===== src/rtl/game_session_ctrl.sv =====
// Session controller: power-up game reset, Z-button debounce, vsync frame tick,
// and the boot/idle/serve/play/pause/over match FSM with per-player scoring.
module game_session_ctrl #(
    parameter int unsigned NUM_PLAYERS     = 2,
    parameter int unsigned RST_DELAY       = 2500000,
    parameter int unsigned DEBOUNCE_CYCLES = 50000,
    parameter int unsigned SCORE_W         = 8,
    parameter int unsigned WIN_SCORE       = 7,
    parameter int unsigned SERVE_FRAMES    = 60,
    localparam int unsigned PW = (NUM_PLAYERS > 1) ? $clog2(NUM_PLAYERS) : 1
) (
    input  logic                           clkin,
    input  logic                           rst,
    input  logic [NUM_PLAYERS-1:0]         btn_z,
    input  logic                           vsync,
    input  logic                           point_valid,
    input  logic [PW-1:0]                  point_player,
    output logic                           game_rst,
    output logic [2:0]                     state,
    output logic                           play_en,
    output logic [NUM_PLAYERS-1:0]         press,
    output logic [NUM_PLAYERS*SCORE_W-1:0] scores,
    output logic [PW-1:0]                  winner,
    output logic                           winner_valid
);

    localparam int unsigned RD_W = $clog2(RST_DELAY + 1);
    localparam int unsigned DB_W = (DEBOUNCE_CYCLES > 1) ? $clog2(DEBOUNCE_CYCLES) : 1;
    localparam int unsigned FR_W = $clog2(SERVE_FRAMES + 1);

    localparam logic [2:0] S_BOOT  = 3'd0;
    localparam logic [2:0] S_IDLE  = 3'd1;
    localparam logic [2:0] S_SERVE = 3'd2;
    localparam logic [2:0] S_PLAY  = 3'd3;
    localparam logic [2:0] S_PAUSE = 3'd4;
    localparam logic [2:0] S_OVER  = 3'd5;

    // Power-up delay: counter saturates at RST_DELAY, game_rst drops on that edge
    logic [RD_W-1:0] r_rst_cnt;
    logic            r_game_rst;
    logic            w_boot_done;

    assign w_boot_done = (r_rst_cnt == RD_W'(RST_DELAY));

    always_ff @(posedge clkin) begin
        if (!rst) begin
            r_rst_cnt  <= '0;
            r_game_rst <= 1'b1;
        end else if (w_boot_done) begin
            r_game_rst <= 1'b0;
        end else begin
            r_rst_cnt  <= r_rst_cnt + RD_W'(1);
        end
    end

    // Per-channel debounce; a press pulse is emitted together with a 0->1 level flip
    logic [NUM_PLAYERS-1:0] r_db_lvl;
    logic [NUM_PLAYERS-1:0] r_press;
    logic [DB_W-1:0]        r_db_cnt [NUM_PLAYERS];

    always_ff @(posedge clkin) begin
        if (!rst) begin
            r_db_lvl <= '0;
            r_press  <= '0;
            for (int i = 0; i < NUM_PLAYERS; i++) r_db_cnt[i] <= '0;
        end else begin
            for (int i = 0; i < NUM_PLAYERS; i++) begin
                r_press[i] <= 1'b0;
                if (btn_z[i] == r_db_lvl[i]) begin
                    r_db_cnt[i] <= '0;
                end else if (r_db_cnt[i] == DB_W'(DEBOUNCE_CYCLES - 1)) begin
                    r_db_lvl[i] <= btn_z[i];
                    r_db_cnt[i] <= '0;
                    r_press[i]  <= btn_z[i];
                end else begin
                    r_db_cnt[i] <= r_db_cnt[i] + DB_W'(1);
                end
            end
        end
    end

    // vsync synchroniser plus edge-detect flop
    logic r_vs_meta, r_vs_sync, r_vs_prev;
    logic w_tick;

    always_ff @(posedge clkin) begin
        if (!rst) begin
            r_vs_meta <= 1'b0;
            r_vs_sync <= 1'b0;
            r_vs_prev <= 1'b0;
        end else begin
            r_vs_meta <= vsync;
            r_vs_sync <= r_vs_meta;
            r_vs_prev <= r_vs_sync;
        end
    end

    assign w_tick = r_vs_sync & ~r_vs_prev;

    // Match FSM
    logic [2:0]         r_state, w_state_nxt;
    logic [FR_W-1:0]    r_frame, w_frame_nxt;
    logic [SCORE_W-1:0] r_score [NUM_PLAYERS];
    logic [SCORE_W-1:0] w_score_nxt [NUM_PLAYERS];
    logic [PW-1:0]      r_winner, w_winner_nxt;
    logic               r_play_en, r_win_valid;
    logic               w_any_press, w_point_ok;
    logic [SCORE_W-1:0] w_pt_score, w_pt_inc;

    assign w_any_press = |r_press;
    assign w_point_ok  = point_valid && ({1'b0, point_player} < (PW + 1)'(NUM_PLAYERS));

    always_comb begin
        w_pt_score = '0;
        for (int i = 0; i < NUM_PLAYERS; i++) begin
            if (PW'(i) == point_player) w_pt_score = r_score[i];
        end
        w_pt_inc = (w_pt_score == '1) ? w_pt_score : w_pt_score + SCORE_W'(1);
    end

    always_comb begin
        w_state_nxt  = r_state;
        w_frame_nxt  = r_frame;
        w_winner_nxt = r_winner;
        for (int i = 0; i < NUM_PLAYERS; i++) w_score_nxt[i] = r_score[i];

        case (r_state)
            S_BOOT: begin
                if (w_boot_done) w_state_nxt = S_IDLE;
            end
            S_IDLE: begin
                for (int i = 0; i < NUM_PLAYERS; i++) w_score_nxt[i] = '0;
                if (w_any_press) begin
                    w_state_nxt = S_SERVE;
                    w_frame_nxt = '0;
                end
            end
            S_SERVE: begin
                if (w_tick) begin
                    w_frame_nxt = r_frame + FR_W'(1);
                    if (r_frame == FR_W'(SERVE_FRAMES - 1)) w_state_nxt = S_PLAY;
                end
            end
            S_PLAY: begin
                // A valid point outranks a press arriving on the same cycle
                if (w_point_ok) begin
                    for (int i = 0; i < NUM_PLAYERS; i++) begin
                        if (PW'(i) == point_player) w_score_nxt[i] = w_pt_inc;
                    end
                    if (w_pt_inc == SCORE_W'(WIN_SCORE)) begin
                        w_state_nxt  = S_OVER;
                        w_winner_nxt = point_player;
                    end else begin
                        w_state_nxt = S_SERVE;
                        w_frame_nxt = '0;
                    end
                end else if (w_any_press) begin
                    w_state_nxt = S_PAUSE;
                end
            end
            S_PAUSE: begin
                if (w_any_press) w_state_nxt = S_PLAY;
            end
            S_OVER: begin
                if (w_any_press) begin
                    w_state_nxt = S_IDLE;
                    for (int i = 0; i < NUM_PLAYERS; i++) w_score_nxt[i] = '0;
                end
            end
            default: w_state_nxt = S_BOOT;
        endcase
    end

    always_ff @(posedge clkin) begin
        if (!rst) begin
            r_state     <= S_BOOT;
            r_frame     <= '0;
            r_winner    <= '0;
            r_play_en   <= 1'b0;
            r_win_valid <= 1'b0;
            for (int i = 0; i < NUM_PLAYERS; i++) r_score[i] <= '0;
        end else begin
            r_state     <= w_state_nxt;
            r_frame     <= w_frame_nxt;
            r_winner    <= w_winner_nxt;
            r_play_en   <= (w_state_nxt == S_PLAY);
            r_win_valid <= (w_state_nxt == S_OVER);
            for (int i = 0; i < NUM_PLAYERS; i++) r_score[i] <= w_score_nxt[i];
        end
    end

    assign game_rst     = r_game_rst;
    assign state        = r_state;
    assign play_en      = r_play_en;
    assign press        = r_press;
    assign winner       = r_winner;
    assign winner_valid = r_win_valid;

    for (genvar g = 0; g < NUM_PLAYERS; g++) begin : g_scores
        assign scores[g*SCORE_W +: SCORE_W] = r_score[g];
    end

endmodule


===== config.mk =====
export PLATFORM = asap7
export DESIGN_NAME = game_session_ctrl
export DESIGN_NICKNAME = d
export VERILOG_FILES = /design/src/rtl/game_session_ctrl.sv
export SDC_FILE = /design/constraint.sdc
export NUM_CORES = 1
export LEC_CHECK = 0
export CELL_PAD_IN_SITES_DETAIL_PLACEMENT = 1
export CELL_PAD_IN_SITES_GLOBAL_PLACEMENT = 2
export CORE_MARGIN = 1
export CORE_UTILIZATION = 45
export CORNER = TC
export CTS_CLUSTER_SIZE = 25
export DETAILED_ROUTE_END_ITERATION = 6
export DONT_BUFFER_PORTS = 1
export MAX_ROUTING_LAYER = M5
export PLACE_DENSITY = 0.87
export SYNTH_ARGS = -nofsm -noshare
export SYNTH_HDL_FRONTEND = slang
export SYNTH_SLANG_ARGS = --single-unit

===== constraint.sdc =====
# times in ps, capacitances in fF
create_clock -name clkin -period 633 [get_ports clkin]
set_input_delay 126.6 -clock clkin [delete_from_list [all_inputs] [get_ports clkin]]
set_output_delay 126.6 -clock clkin [all_outputs]
set_load 3 [all_outputs]

==> Word-level counts from Yosys, hierarchy flattened <==
Memories as Yosys holds them, arrays and structs flattened.
Index checks and enable logic that the tools add are counted.
{ "word_totals": {"ff_bits": 42, "mem_bits_rw": 48, "out_inout_bits": 25, "wordCells": 118, "mem_count": 2} }
{ "classes": {"addsub": 5, "n_eq_ne": 19, "n_mux": 54, "bitwise_logic": 15, "n_reduce_logical": 9} }
{ "mem_list": {"columns": ["name", "depth", "width", "rd", "rd_ports_with_merged_regs", "wr", "line", "source"], "rows": [
  ["r_db_cnt", 2, 16, 2, 0, 2, "59", "logic [DB_W-1:0] r_db_cnt [NUM_PLAYERS];"],
  ["r_score", 2, 8, 2, 0, 2, "103", "logic [SCORE_W-1:0] r_score [NUM_PLAYERS];"]
]} }
{ "op_table": {"columns": ["op", "n"], "rows": [
  ["$mux W16", 8],
  ["$mux W8", 6],
  ["$pmux W16 S3", 1],
  ["$add A16 B1 Y16 const B", 2],
  ["$eq A16 B16 Y1 const B", 2],
  ["$mux W3", 9],
  ["$mux W1", 24],
  ["$mux W6", 4],
  ["$add A22 B1 Y22 const B", 1],
  ["$eq A22 B22 Y1 const B", 1],
  ["$pmux W3 S6", 1],
  ["$pmux W6 S3", 1],
  ["$eq A3 B2 Y1 const B", 3],
  ["$eq A3 B3 Y1 const B", 3],
  ["$add A8 B1 Y8 const B", 1],
  ["$eq A8 B3 Y1 const B", 1],
  ["$eq A8 B8 Y1 const B", 1],
  ["$ne A2 B2 Y1 const B", 4],
  ["$or A1 B1 Y1", 8],
  ["$add A6 B1 Y6 const B", 1],
  ["$eq A6 B6 Y1 const B", 1],
  ["$not A1 Y1", 6],
  ["$reduce_or A3 Y1", 2],
  ["$reduce_and A5 Y1", 1],
  ["other kinds (8)", 10]
]} }

==> Depth between registers and ports, before layout <==
Gate-level depths: netlist of the first run.
{ "depth": {"word_depth": 8, "mapped_depth": 9} }

==> Least setup slack after synthesis of the first run <==
Ideal clock, no wire load.
{ "synth_path": {"path_type": "input -> register", "startpoint": "input point_player", "endpoint": "register r_winner, in the netlist winner", "setup_ps": 20.2, "arrival_time_ps": 380.3, "slack_ps": 232.6, "cell_stages": 8, "n_path_buf": 2, "cell_sequence": "BUFx2 > BUFx2 > OR3x1 > OA21x2 > NAND2x1 > AND5x1 > AND3x1 > OA211x2"} }
{ "synth_between": {"elab_chain_cells": 5, "word_cells_on_any_way": 6} }
{ "synth_rtl": {"columns": ["item", "line", "source"], "rows": [
  ["from (decl)", "17", "input logic [PW-1:0] point_player,"],
  ["$mux W8", "116", "if (PW'(i) == point_player) w_pt_score = r_score[i];"],
  ["$add A8 B1 Y8 or $eq A8 B8 Y1 (tied branches)", "118", "w_pt_inc = (w_pt_score == '1) ? w_pt_score : w_pt_score + SCORE_W'(1);"],
  ["$mux W8", "118", null],
  ["$eq A8 B3 Y1", "150", "if (w_pt_inc == SCORE_W'(WIN_SCORE)) begin"],
  ["$reduce_and A3 Y1 (no line)", null, null],
  ["to (signal assigned)", "185", "r_winner <= w_winner_nxt;"],
  ["to (decl)", "105", "logic [PW-1:0] r_winner, w_winner_nxt;"]
]} }
Several ways; a longest one is shown, not always the timed one.
A chain may end at the register's enable or synchronous reset.

==> Final worst setup path of the first run <==
{ "layout_path": {"startpoint": "register r_state[1], in the netlist state[1]", "endpoint": "register r_frame[1]"} }
{ "layout_between": {"elab_chain_cells": 3, "word_cells_on_any_way": 10} }
{ "layout_rtl": {"columns": ["item", "line", "source"], "rows": [
  ["from (decl)", "101", "logic [2:0] r_state, w_state_nxt;"],
  ["from (signal assigned)", "183", "r_state <= w_state_nxt;"],
  ["$eq A3 B2 Y1 or $eq A3 B1 Y1 (tied branches)", "127", "case (r_state)"],
  ["$ne A2 B2 Y1 (no line) or $reduce_bool A3 Y1 (tied branches)", null, null],
  ["$reduce_and A5 Y1 (no line)", null, null],
  ["to (signal assigned)", "184", "r_frame <= w_frame_nxt;"],
  ["to (decl)", "102", "logic [FR_W-1:0] r_frame, w_frame_nxt;"]
]} }
Several ways; a longest one is shown, not always the timed one.

==> results of run 1 <==
stage by stage:
stage / instances / total power (uW) / cell area (um2) / utilization [%] / hold slack (ps)
detailed placement: 582 / 187 / 66.5 / 46.5 / 53.6
global route: 597 / 279 / 68.0 / 47.5 / 53.6
finish: 597 / 272 / 68.0 / 47.5 / 52.2
CTS: 597 / 274 / 68.0 / 47.5 / 53.5
global placement: 582 / 187 / 66.5 / 46.5 / 52.4
floorplan: 518 / 189 / 65.8 / - / 48.5
layer usage:
| metal | global-route usage [%] | vias up | share of wire [%] | wire length [um] |
|---|---|---|---|---|
| M5 | 2.72 | 0 | 2.5 | 30 |
| M6 | - | 0 | 0 | 0 |
| M4 | 2.41 | 28 | 5.7 | 68 |
| M3 | 15.4 | 147 | 49 | 578 |
| M2 | 16.7 | 2391 | 43 | 506 |
| M7 | - | - | 0 | 0 |
| M1 | - | 1788 | - | - |
state kept, by name, summed over array words and instances (netlist names):
signal / count
r_vs_sync: 1
r_db_lvl: 2
press: 2
winner_valid: 1
r_vs_prev: 1
game_rst: 1
winner: 1
r_vs_meta: 1
r_rst_cnt: 22
r_score: 16
state: 3
r_db_cnt: 32
r_frame: 6
play_en: 1
power by group through the flow:
stage	Clock (uW)	Sequential [uW]	Combinational, uW
6_report	92.8	170	9.69
3_5_place_dp	0	177	9.69
5_1_grt	98.8	170	10.2
2_1_floorplan	0	177	12.0
3_3_place_gp	0	177	9.58
4_1_cts	94.0	170	9.73
critical path, delay by kind of cell, from the launching register on:
family                 cells  cell delay (ps)
DFF                        1               72
AOI/OAI and AO/OA          4              140
and+or+nand+nor            1               94
buffers and inverters      1               50
placed cells by master (no fill, tap or decap):
cell type  instances
BUFx10             1
XNOR2x2            4
XNOR2x1            1
OR2x2             14
AO32x1             8
AO31x2             5
AOI21x1            8
OAI21x1           14
NAND3x1            1
OR3x1             24
OR5x1             10
AND2x2            31
XOR2x2             9
OR4x1              8
BUFx2              3
NAND2x1           56
BUFx4              9
AND4x1            15
OA21x2            13
AO221x1            1
NOR2x1            14
OA211x2           25
AND3x1            59
DFFHQNx1          90
AO21x1            21
AND5x1            11
INVx2              1
INVx3              2
INVx1             51
cell type report:
class | count | area, um2 | share of cell area (%)
clock buffers | 13 | 1.34 | 1.97
multi-input cells | 352 | 35.4 | 52.1
flip-flops and latches | 90 | 26.2 | 38.6
well taps | 88 | 2.57 | 3.77
inverters | 52 | 2.29 | 3.37
clock inverters | 2 | 0.146 | 0.214
kinds of logic after synthesis:
logic type                Yosys count
and+or+nand+nor                   243
AOI/OAI and AO/OA                  95
xor gates and xnor gates           14
DFF                                90
buffers and inverters              76
how the worst max path moves through the flow:
stage,start,to
global placement,point_player,winner
finish,state[1],r_frame[1]
CTS,state[1],r_frame[1]
detailed placement,point_player,winner_valid
floorplan,point_player,winner
global route,state[1],r_frame[4]
==> out/metrics.cfg, run 1 <==
[finish]
antenna_cells=0
fin_nets=512
drive_above_1_share_pct=23.0
fillers=941
area_delta_synth_final_pct=3.41

[synth]
synth_comb_area_leader=simple AND/OR/NAND/NOR gates
synth_compound_area_share_pct=16.6
synth_seq_area_share_pct=39.9
yosysTopAreaCellShare_pct=39.9
ys_seq_elements=90
synth_top_flop_cell=DFFHQNx1
synthesis.area_um2=65.8
netlist_top_cells_count=90 x DFFHQNx1, 59 x AND3x1, 56 x NAND2x1, 51 x INVx1, 31 x AND2x2
synth_area_leader_cell=DFFHQNx1
synth_xor_area_share_pct=3.44
synth.most_common_cell=DFFHQNx1
postSynthAreaPerCell_um2=0.127
synthSimpleGateAreaFrac_pct=33.9
synthesis.nets=525
async_flop_share_pct=0
synth_area_leaders=DFFHQNx1 40%, AND3x1 7.8%, NAND2x1 7.4%, OA211x2 4.4%, AND2x2 4.1%
yosys.area_share.adder_pct=0
yosys.cell_types.count=28
yosysWarnings=1
synthCells=518

[sta]
min_period_ps=371
fin_setup_tns_ps=0
setup_slack_ps=262
clock.fmax_ghz=2.70
hold_viol_final=0
skew_ps=4.61
setup_violations=0
tightest_slew_ps=144
rsz0062_at_grt=false
post-route-period-util_pct=58.5
maxSlewHeadroom_pct=54.9
maxSlewViolCount=0

[critical_path]
criticalPathCategory=register to register
cpPeakStageDelay_ps=94
cp_cell_sequence=INVx1, AND3x1, AO221x1, AO21x1, AO31x2, AO32x1
r2r_end=r_frame[1]
required_ps=685
crit_arrival_ps=423
regToRegSetupSlack_ps=262
r2r_cells=6
start_kind=register
crit_path_end_kind=register
reg2reg_from=state[1]
path_max_fanout=19
cp_slowest_cell=AND3x1

[routing]
dr.pass1.iters=4
drc=0
vias_per_cell=7.29
wire_per_inst_um=1.98
first_iter_violations=164
num_vias=4354
routed_wl_um=1180
ant_nets=0

[power]
power_frac_seq_pct=62.4
switchingPower_uw=61.0
clkPwrFrac_pct=34.1
switching_share_pct=22.4
intPower_uw=211
p_leak_uw=0.0609
power_frac_comb_pct=3.6
vdd.ir_drop.worst_uv=1050
cellPowerDensity_nw_per_um2=4000

[min_path]
hold_class=register to register
hold_end=r_vs_sync
hp-start=r_vs_meta
hold_depth=1

[clocking]
cts_tree=built
clock_sinks=90
clockBufferDepth=2
cts_resized=0
holdBufCountCts=0
cts_made_buffers=9
h-tree-depth=3
root_buffer=BUFx4
cts_setup_buffers=0
clk_pin_slew_ps=26
clkLatencyLatePin_ps=66

[die]
io_pins=32
row_count=44
die_w_um=14.1
coreArea_um2=143
die_height_um=14.1
start_util_pct=46.0
die_area_um2=199

[grt]
grt.total_usage_pct=9.95
grt_pass1_wl_um=1980
grt_overflow=0
grt_pass1_vias=4387
grt_max_degree=65

[run]
cap_violations=0

[placed_design]
dp_slack_ps=245
gp_congestion=0.592
place_hpwl_um=856
port_buffers=0

[outcome]
status=complete, no violations

Note: power is estimated with default switching activity, not from simulation.
==> run 2, diff against run 1 <==
Settings changed: ABC_AREA set to 1, CORE_UTILIZATION 45 to 37, PLACE_DENSITY 0.87 to 0.78.
Clock period 633 ps to 300 ps, I/O delays scaled along.
==> out/metrics.cfg, run 2 <==
[critical_path]
criticalPathCategory=register to register  ; unchanged
crit_path_end_kind=register  ; unchanged
required_ps=351  ; was 685 ps
r2r_cells=11  ; was 6
crit_arrival_ps=348  ; was 423 ps
path_max_fanout=3  ; was 19
start_kind=register  ; unchanged

[die]
die_area_um2=241  ; was 199 um2
start_util_pct=37.9  ; was 46.0%
die_height_um=15.5  ; was 14.1 um
row_count=49  ; was 44
die_w_um=15.5  ; was 14.1 um
coreArea_um2=179  ; was 143 um2
io_pins=32  ; unchanged

[finish]
final_cell_mix=100 x INVx1, 90 x DFFHQNx1, 59 x NAND2x1, 49 x AND3x1, 46 x BUFx3  ; was 90 x DFFHQNx1, 59 x AND3x1, 56 x NAND2x1, 51 x INVx1, 31 x AND2x2
area_delta_synth_final_pct=12.5  ; was 3.41%
fillers=1168  ; was 941
top_regs=r_db_cnt (32), r_rst_cnt (22), r_score (16)  ; unchanged
mostFrequentLayoutCell=INVx1  ; was DFFHQNx1
fin_nets=623  ; was 512
drive_above_1_share_pct=25.0  ; was 23.0%
antenna_cells=0  ; unchanged
largest_register=r_db_cnt  ; unchanged
largest_reg_flops=32  ; unchanged
post-route-util_pct=42.7  ; was 47.5%

[synth]
synth_xor_area_share_pct=1.68  ; was 3.44%
synth.most_common_cell=INVx1  ; was DFFHQNx1
synth_top_flop_cell=DFFHQNx1  ; unchanged
yosysTopAreaCellShare_pct=38.7  ; was 39.9%
synthesis.area_um2=67.8  ; was 65.8 um2
postSynthAreaPerCell_um2=0.121  ; was 0.127 um2
netlist_top_cells_count=102 x INVx1, 90 x DFFHQNx1, 59 x NAND2x1, 49 x AND3x1, 41 x AO21x1  ; was 90 x DFFHQNx1, 59 x AND3x1, 56 x NAND2x1, 51 x INVx1, 31 x AND2x2
synth_area_leaders=DFFHQNx1 39%, NAND2x1 7.6%, INVx1 6.6%, AND3x1 6.3%, AO21x1 5.3%  ; was DFFHQNx1 40%, AND3x1 7.8%, NAND2x1 7.4%, OA211x2 4.4%, AND2x2 4.1%
synth_area_leader_cell=DFFHQNx1  ; unchanged
synth_seq_area_share_pct=38.7  ; was 39.9%
synthesis.nets=565  ; was 525
synthCells=558  ; was 518
yosysWarnings=1  ; unchanged
async_flop_share_pct=0  ; unchanged
synth_compound_area_share_pct=16.3  ; was 16.6%
ys_seq_elements=90  ; unchanged
synthSimpleGateAreaFrac_pct=33.9  ; about the same
synth_comb_area_leader=simple AND/OR/NAND/NOR gates  ; unchanged
yosys.cell_types.count=41  ; was 28
yosys.area_share.adder_pct=0  ; unchanged

[grt]
grt_max_degree=32  ; was 65
grt_pass1_wl_um=2100  ; was 1980 um
grt_overflow=0  ; unchanged
grt.total_usage_pct=8.52  ; was 9.95%
grt_pass1_vias=4667  ; was 4387

[sta]
hold_viol_final=0  ; unchanged
clock.fmax_ghz=3.38  ; was 2.70 GHz
skew_ps=4.59  ; was 4.61 ps
whs_ps=9.18  ; was 52.2 ps
setup_violations=0  ; unchanged
maxSlewHeadroom_pct=68.3  ; was 54.9%
tightest_slew_ps=101  ; was 144 ps
rsz0062_at_grt=true  ; was false
post-route-period-util_pct=98.7  ; was 58.5%
min_period_ps=296  ; was 371 ps
maxSlewViolCount=0  ; unchanged

[routing]
routed_wl_um=1250  ; was 1180 um
m4RoutedLength_um=52  ; was 68 um
ant_nets=0  ; unchanged
dr.pass1.iters=3  ; was 4
wl_m3_um=654  ; was 578 um
wire_per_inst_um=1.73  ; was 1.98 um
num_vias=4494  ; was 4354
vias_per_cell=6.25  ; was 7.29
drc=0  ; unchanged
first_iter_violations=57  ; was 164
m2Wirelength_um=508  ; was 506 um

[power]
switchingPower_uw=134  ; was 61.0 uW
power_frac_comb_pct=4.6  ; was 3.6%
vdd.ir_drop.worst_uv=2340  ; was 1050 uV
intPower_uw=453  ; was 211 uW
power_frac_seq_pct=60.7  ; was 62.4%
p_leak_uw=0.0727  ; was 0.0609 uW
p_total_uw=587  ; was 272 uW
cellPowerDensity_nw_per_um2=7700  ; was 4000 nW/um2
switching_share_pct=22.8  ; was 22.4%
clkPwrFrac_pct=34.7  ; was 34.1%

[placed_design]
gp_congestion=0.605  ; was 0.592
place_hpwl_um=906  ; was 856 um
port_buffers=0  ; unchanged

[clocking]
clockBufferDepth=2  ; unchanged
clk_pin_slew_ps=27  ; was 26 ps
cts_made_buffers=9  ; unchanged
h-tree-depth=3  ; unchanged
clock_sinks=90  ; unchanged
cts_tree=built  ; unchanged
clkLatencyLatePin_ps=65  ; was 66 ps
root_buffer=BUFx4  ; unchanged

[min_path]
hold_class=primary input to register  ; was register to register
hold_depth=2  ; was 1

[outcome]
status=complete, no violations  ; unchanged

[run]
cap_violations=0  ; unchanged

run 2: final cells by class:
cell class              instances  area, um2  area share [%]
clock inverters                 1     0.0729          0.0957
clock buffers                  15       1.53            2.01
well taps                      98       2.86            3.75
flip-flops and latches         90       26.2            34.4
inverters                     108       4.88            6.41
multi-input cells             346       35.3            46.4
repair buffers                 61       5.26            6.91
run 2: cells by family after synthesis:
kind of cell	Yosys count
AO/OA/AOI/OAI	106
AND/OR/NAND/NOR	233
XOR/XNOR	7
buffers and inverters	122
flip-flops	90
run 2: path summary, 6_finish.rpt:
path                     start       endpoint  slack (ps)
setup / recovery  r_rst_cnt[0]  r_rst_cnt[17]           4
hold / removal             rst   r_rst_cnt[1]           9
setup reg to reg  r_rst_cnt[0]  r_rst_cnt[17]           4
hold reg to reg      r_vs_meta      r_vs_sync          49
run 2: through the flow:
stage	setup TNS [ps]	std cells	area [um2]	setup slack, ps
after CTS	-0.0393	708	75.1	-0.0393
after detailed placement	-14.2	673	71.9	-6.93
final	0	719	76.2	3.94
after floorplan	0	558	67.8	0.715
after global placement	0	673	71.9	0.576
after global routing	-34.3	719	76.2	-7.69
run 2: power by group through the flow:
stage / clock (uW) / combinational (uW) / sequential [uW]
3_3_place_gp: 0 / 21.5 / 372
6_report: 203 / 27.0 / 356
5_1_grt: 219 / 28.6 / 356
3_5_place_dp: 0 / 21.9 / 372
4_1_cts: 209 / 26.0 / 356
2_1_floorplan: 0 / 23.5 / 372
run 2: timing repair:
item,4_1_cts,5_1_grt
gates resized for setup,1,5
hold buffers,13,0
endpoints found under the setup margin,4,49
setup buffers,6,11
pin swaps,4,9
hold endpoints to repair,24,0
run 2: metal layers:
metal / vias to the layer above / GRT usage [%] / share of wire [%]
M6: 0 / - / 0
M5: 0 / 1.95 / 2.6
M4: 30 / 1.63 / 4.2
M1: 1905 / - / -
M7: - / - / 0
M2: 2469 / 13.9 / 41
M3: 90 / 14.2 / 52
run 2: critical path, cell delays in order, from the launching register on:
cell	delay, ps
DFFHQNx1	68
NOR2x2	20
NAND2x2	15
NOR2x1	15
NAND2x1	20
NOR2x1	17
AND3x4	32
NAND2x2	18
NOR2x2	14
AND2x4	25
XOR2x1	25
NOR2x1	12
==> run 3, diff against run 2 <==
Settings changed: CORE_UTILIZATION 37 to 36, PLACE_DENSITY 0.78 to 0.76.
==> out/metrics.cfg, run 3 (synthesis gave the netlist of run 2 again) <==
[finish]
seqCellArea_um2=26.2  ; unchanged
mostFrequentLayoutCell=INVx1  ; unchanged
fin_nets=609  ; was 623
drive_above_1_share_pct=23.1  ; was 25.0%
multi_input_area_um2=35.2  ; was 35.3 um2
fillers=1199  ; was 1168
antenna_cells=0  ; unchanged
top_regs=r_db_cnt (32), r_rst_cnt (22), r_score (16)  ; unchanged
final_cell_mix=100 x INVx1, 90 x DFFHQNx1, 59 x NAND2x1, 49 x AND3x1, 41 x AO21x1  ; was 100 x INVx1, 90 x DFFHQNx1, 59 x NAND2x1, 49 x AND3x1, 46 x BUFx3
area_delta_synth_final_pct=11.8  ; was 12.5%
largest_register=r_db_cnt  ; unchanged
postLayoutCellArea_um2=75.7  ; was 76.2 um2
largest_reg_flops=32  ; unchanged

[sta]
setup_slack_ps=6.06  ; was 3.94 ps
skew_ps=4.75  ; was 4.59 ps
tightest_slew_ps=117  ; was 101 ps
min_period_ps=294  ; was 296 ps
hold_viol_final=0  ; unchanged
post-route-period-util_pct=98.0  ; was 98.7%
setup_violations=0  ; unchanged
whs_ps=8.89  ; was 9.18 ps
clock.fmax_ghz=3.40  ; was 3.38 GHz
rsz0062_at_grt=true  ; unchanged
fin_setup_tns_ps=0  ; unchanged
maxSlewViolCount=0  ; unchanged
maxSlewHeadroom_pct=63.4  ; was 68.3%

[run]
cap_violations=0  ; unchanged

[grt]
grt.total_usage_pct=8.14  ; was 8.52%
grt_max_degree=32  ; unchanged
grt_pass1_vias=4550  ; was 4667
grt_overflow=0  ; unchanged
grt_pass1_wl_um=2020  ; was 2100 um

[placed_design]
place_area_um2=72.0  ; was 71.9 um2
gp_congestion=0.602  ; was 0.605
dp_slack_ps=-2.38  ; was -6.93 ps
place_hpwl_um=906  ; about the same
port_buffers=0  ; unchanged

[die]
start_util_pct=36.7  ; was 37.9%
io_pins=32  ; unchanged
die_area_um2=247  ; was 241 um2
die_height_um=15.7  ; was 15.5 um
die_w_um=15.7  ; was 15.5 um
coreArea_um2=184  ; was 179 um2
row_count=50  ; was 49

[critical_path]
required_ps=352  ; was 351 ps
cpPeakStageDelay_ps=67  ; was 68 ps
crit_family=simple AND/OR/NAND/NOR gates  ; unchanged
cp_cell_sequence=NOR2x2, NAND2x2, NOR2x1, NAND2x1, NOR2x1, AND3x2, AND2x4, NAND2x2, NOR2x2, XOR2x2, NOR2x1  ; was NOR2x2, NAND2x2, NOR2x1, NAND2x1, NOR2x1, AND3x4, NAND2x2, NOR2x2, AND2x4, XOR2x1, NOR2x1
crit_path_end_kind=register  ; unchanged
path_common_cell=NOR2x1  ; unchanged
start_kind=register  ; unchanged
cp_num_buf_inv=0  ; unchanged
criticalPathCategory=register to register  ; unchanged
path_max_fanout=6  ; was 3
crit_arrival_ps=346  ; was 348 ps
cp_slowest_cell=DFFHQNx1  ; unchanged

[clocking]
clockBufferDepth=2  ; unchanged
clk_pin_slew_ps=28  ; was 27 ps
clkLatencyLatePin_ps=66  ; was 65 ps
root_buffer=BUFx4  ; unchanged
clock_sinks=90  ; unchanged
h-tree-depth=3  ; unchanged
cts_made_buffers=9  ; unchanged
cts_tree=built  ; unchanged

[routing]
drc=0  ; unchanged
dr.pass1.iters=3  ; unchanged
m2Wirelength_um=502  ; was 508 um
first_iter_violations=47  ; was 57
ant_nets=0  ; unchanged
vias_per_cell=6.22  ; was 6.25
wire_per_inst_um=1.72  ; was 1.73 um
wl_m3_um=626  ; was 654 um
routed_wl_um=1220  ; was 1250 um
m4RoutedLength_um=56  ; was 52 um
num_vias=4397  ; was 4494

[outcome]
status=complete, no violations  ; unchanged

[power]
vdd.ir_drop.worst_uv=2380  ; was 2340 uV
cellPowerDensity_nw_per_um2=8590  ; was 7700 nW/um2
p_leak_uw=0.0717  ; was 0.0727 uW

[min_path]
hold_class=primary input to register  ; unchanged

[run 3: cell types whose count changed in the layout (fill, tap and decap cells not counted), moves of 2 or more]
cell	change
BUFx4f	-4
BUFx24	+2
BUFx3	-8
BUFx2	-6
[run 3: layer usage]
| layer | up-vias | share of wire, % | track usage [%] |
|---|---|---|---|
| M1 | 1876 | - | - |
| M2 | 2389 | 41 | 12.7 |
| M3 | 96 | 51 | 13.6 |
| M4 | 36 | 4.6 | 1.81 |
| M5 | 0 | 2.5 | 2.07 |
| M6 | 0 | 0 | - |
| M7 | - | 0 | - |
[run 3: path summary, 6_finish.rpt]
check | from | endpoint | slack, ps | cells past startpoint
setup / recovery | r_rst_cnt[0] | r_rst_cnt[13] | 6 | 11
hold / removal | btn_z[1] | r_db_lvl[1] | 9 | 3
setup reg to reg | r_rst_cnt[0] | r_rst_cnt[13] | 6 | 11
hold reg to reg | r_vs_meta | r_vs_sync | 50 | 1
[run 3: worst reg2reg max path, stage by stage (launching register included)]
cell and delay, ps:
DFFHQNx1 67, NOR2x2 19, NAND2x2 17, NOR2x1 16, NAND2x1 19, NOR2x1 15
AND3x2 27, AND2x4 24, NAND2x2 19, NOR2x2 16, XOR2x2 31, NOR2x1 10
[run 3: timing repair]
| action | 4_1_cts | 5_1_grt |
|---|---|---|
| setup buffers | 2 | 7 |
| pin swaps | 1 | 5 |
| cloned | 0 | 1 |
| endpoints found under the setup margin | 2 | 28 |
| resized for setup | 0 | 5 |
| hold buffers | 5 | 1 |
| endpoints found under the hold margin | 25 | 1 |
[run 3: per-stage QoR]
step                power (uW)  util, %  cells
floorplan                  395        -    558
global placement           394     39.0    675
detailed placement         394     39.0    675
CTS                        656     40.6    698
global route               669     41.1    707
finish                     651     41.1    707
[run 3: where the power goes]
part	internal [uW]	total (uW)	switching (uW)
clock network	146	268	122
logic	11.4	27.0	15.6
registers	355	356	1.55
[run 3: cell type report]
cell class	count	area share [%]
Clock buffer	15	2.93
Multi-Input combinational cell	346	46.4
Tap cell	100	3.85
Clock inverter	1	0.135
Sequential cell	90	34.6
Timing Repair Buffer	47	5.54
Inverter	108	6.45
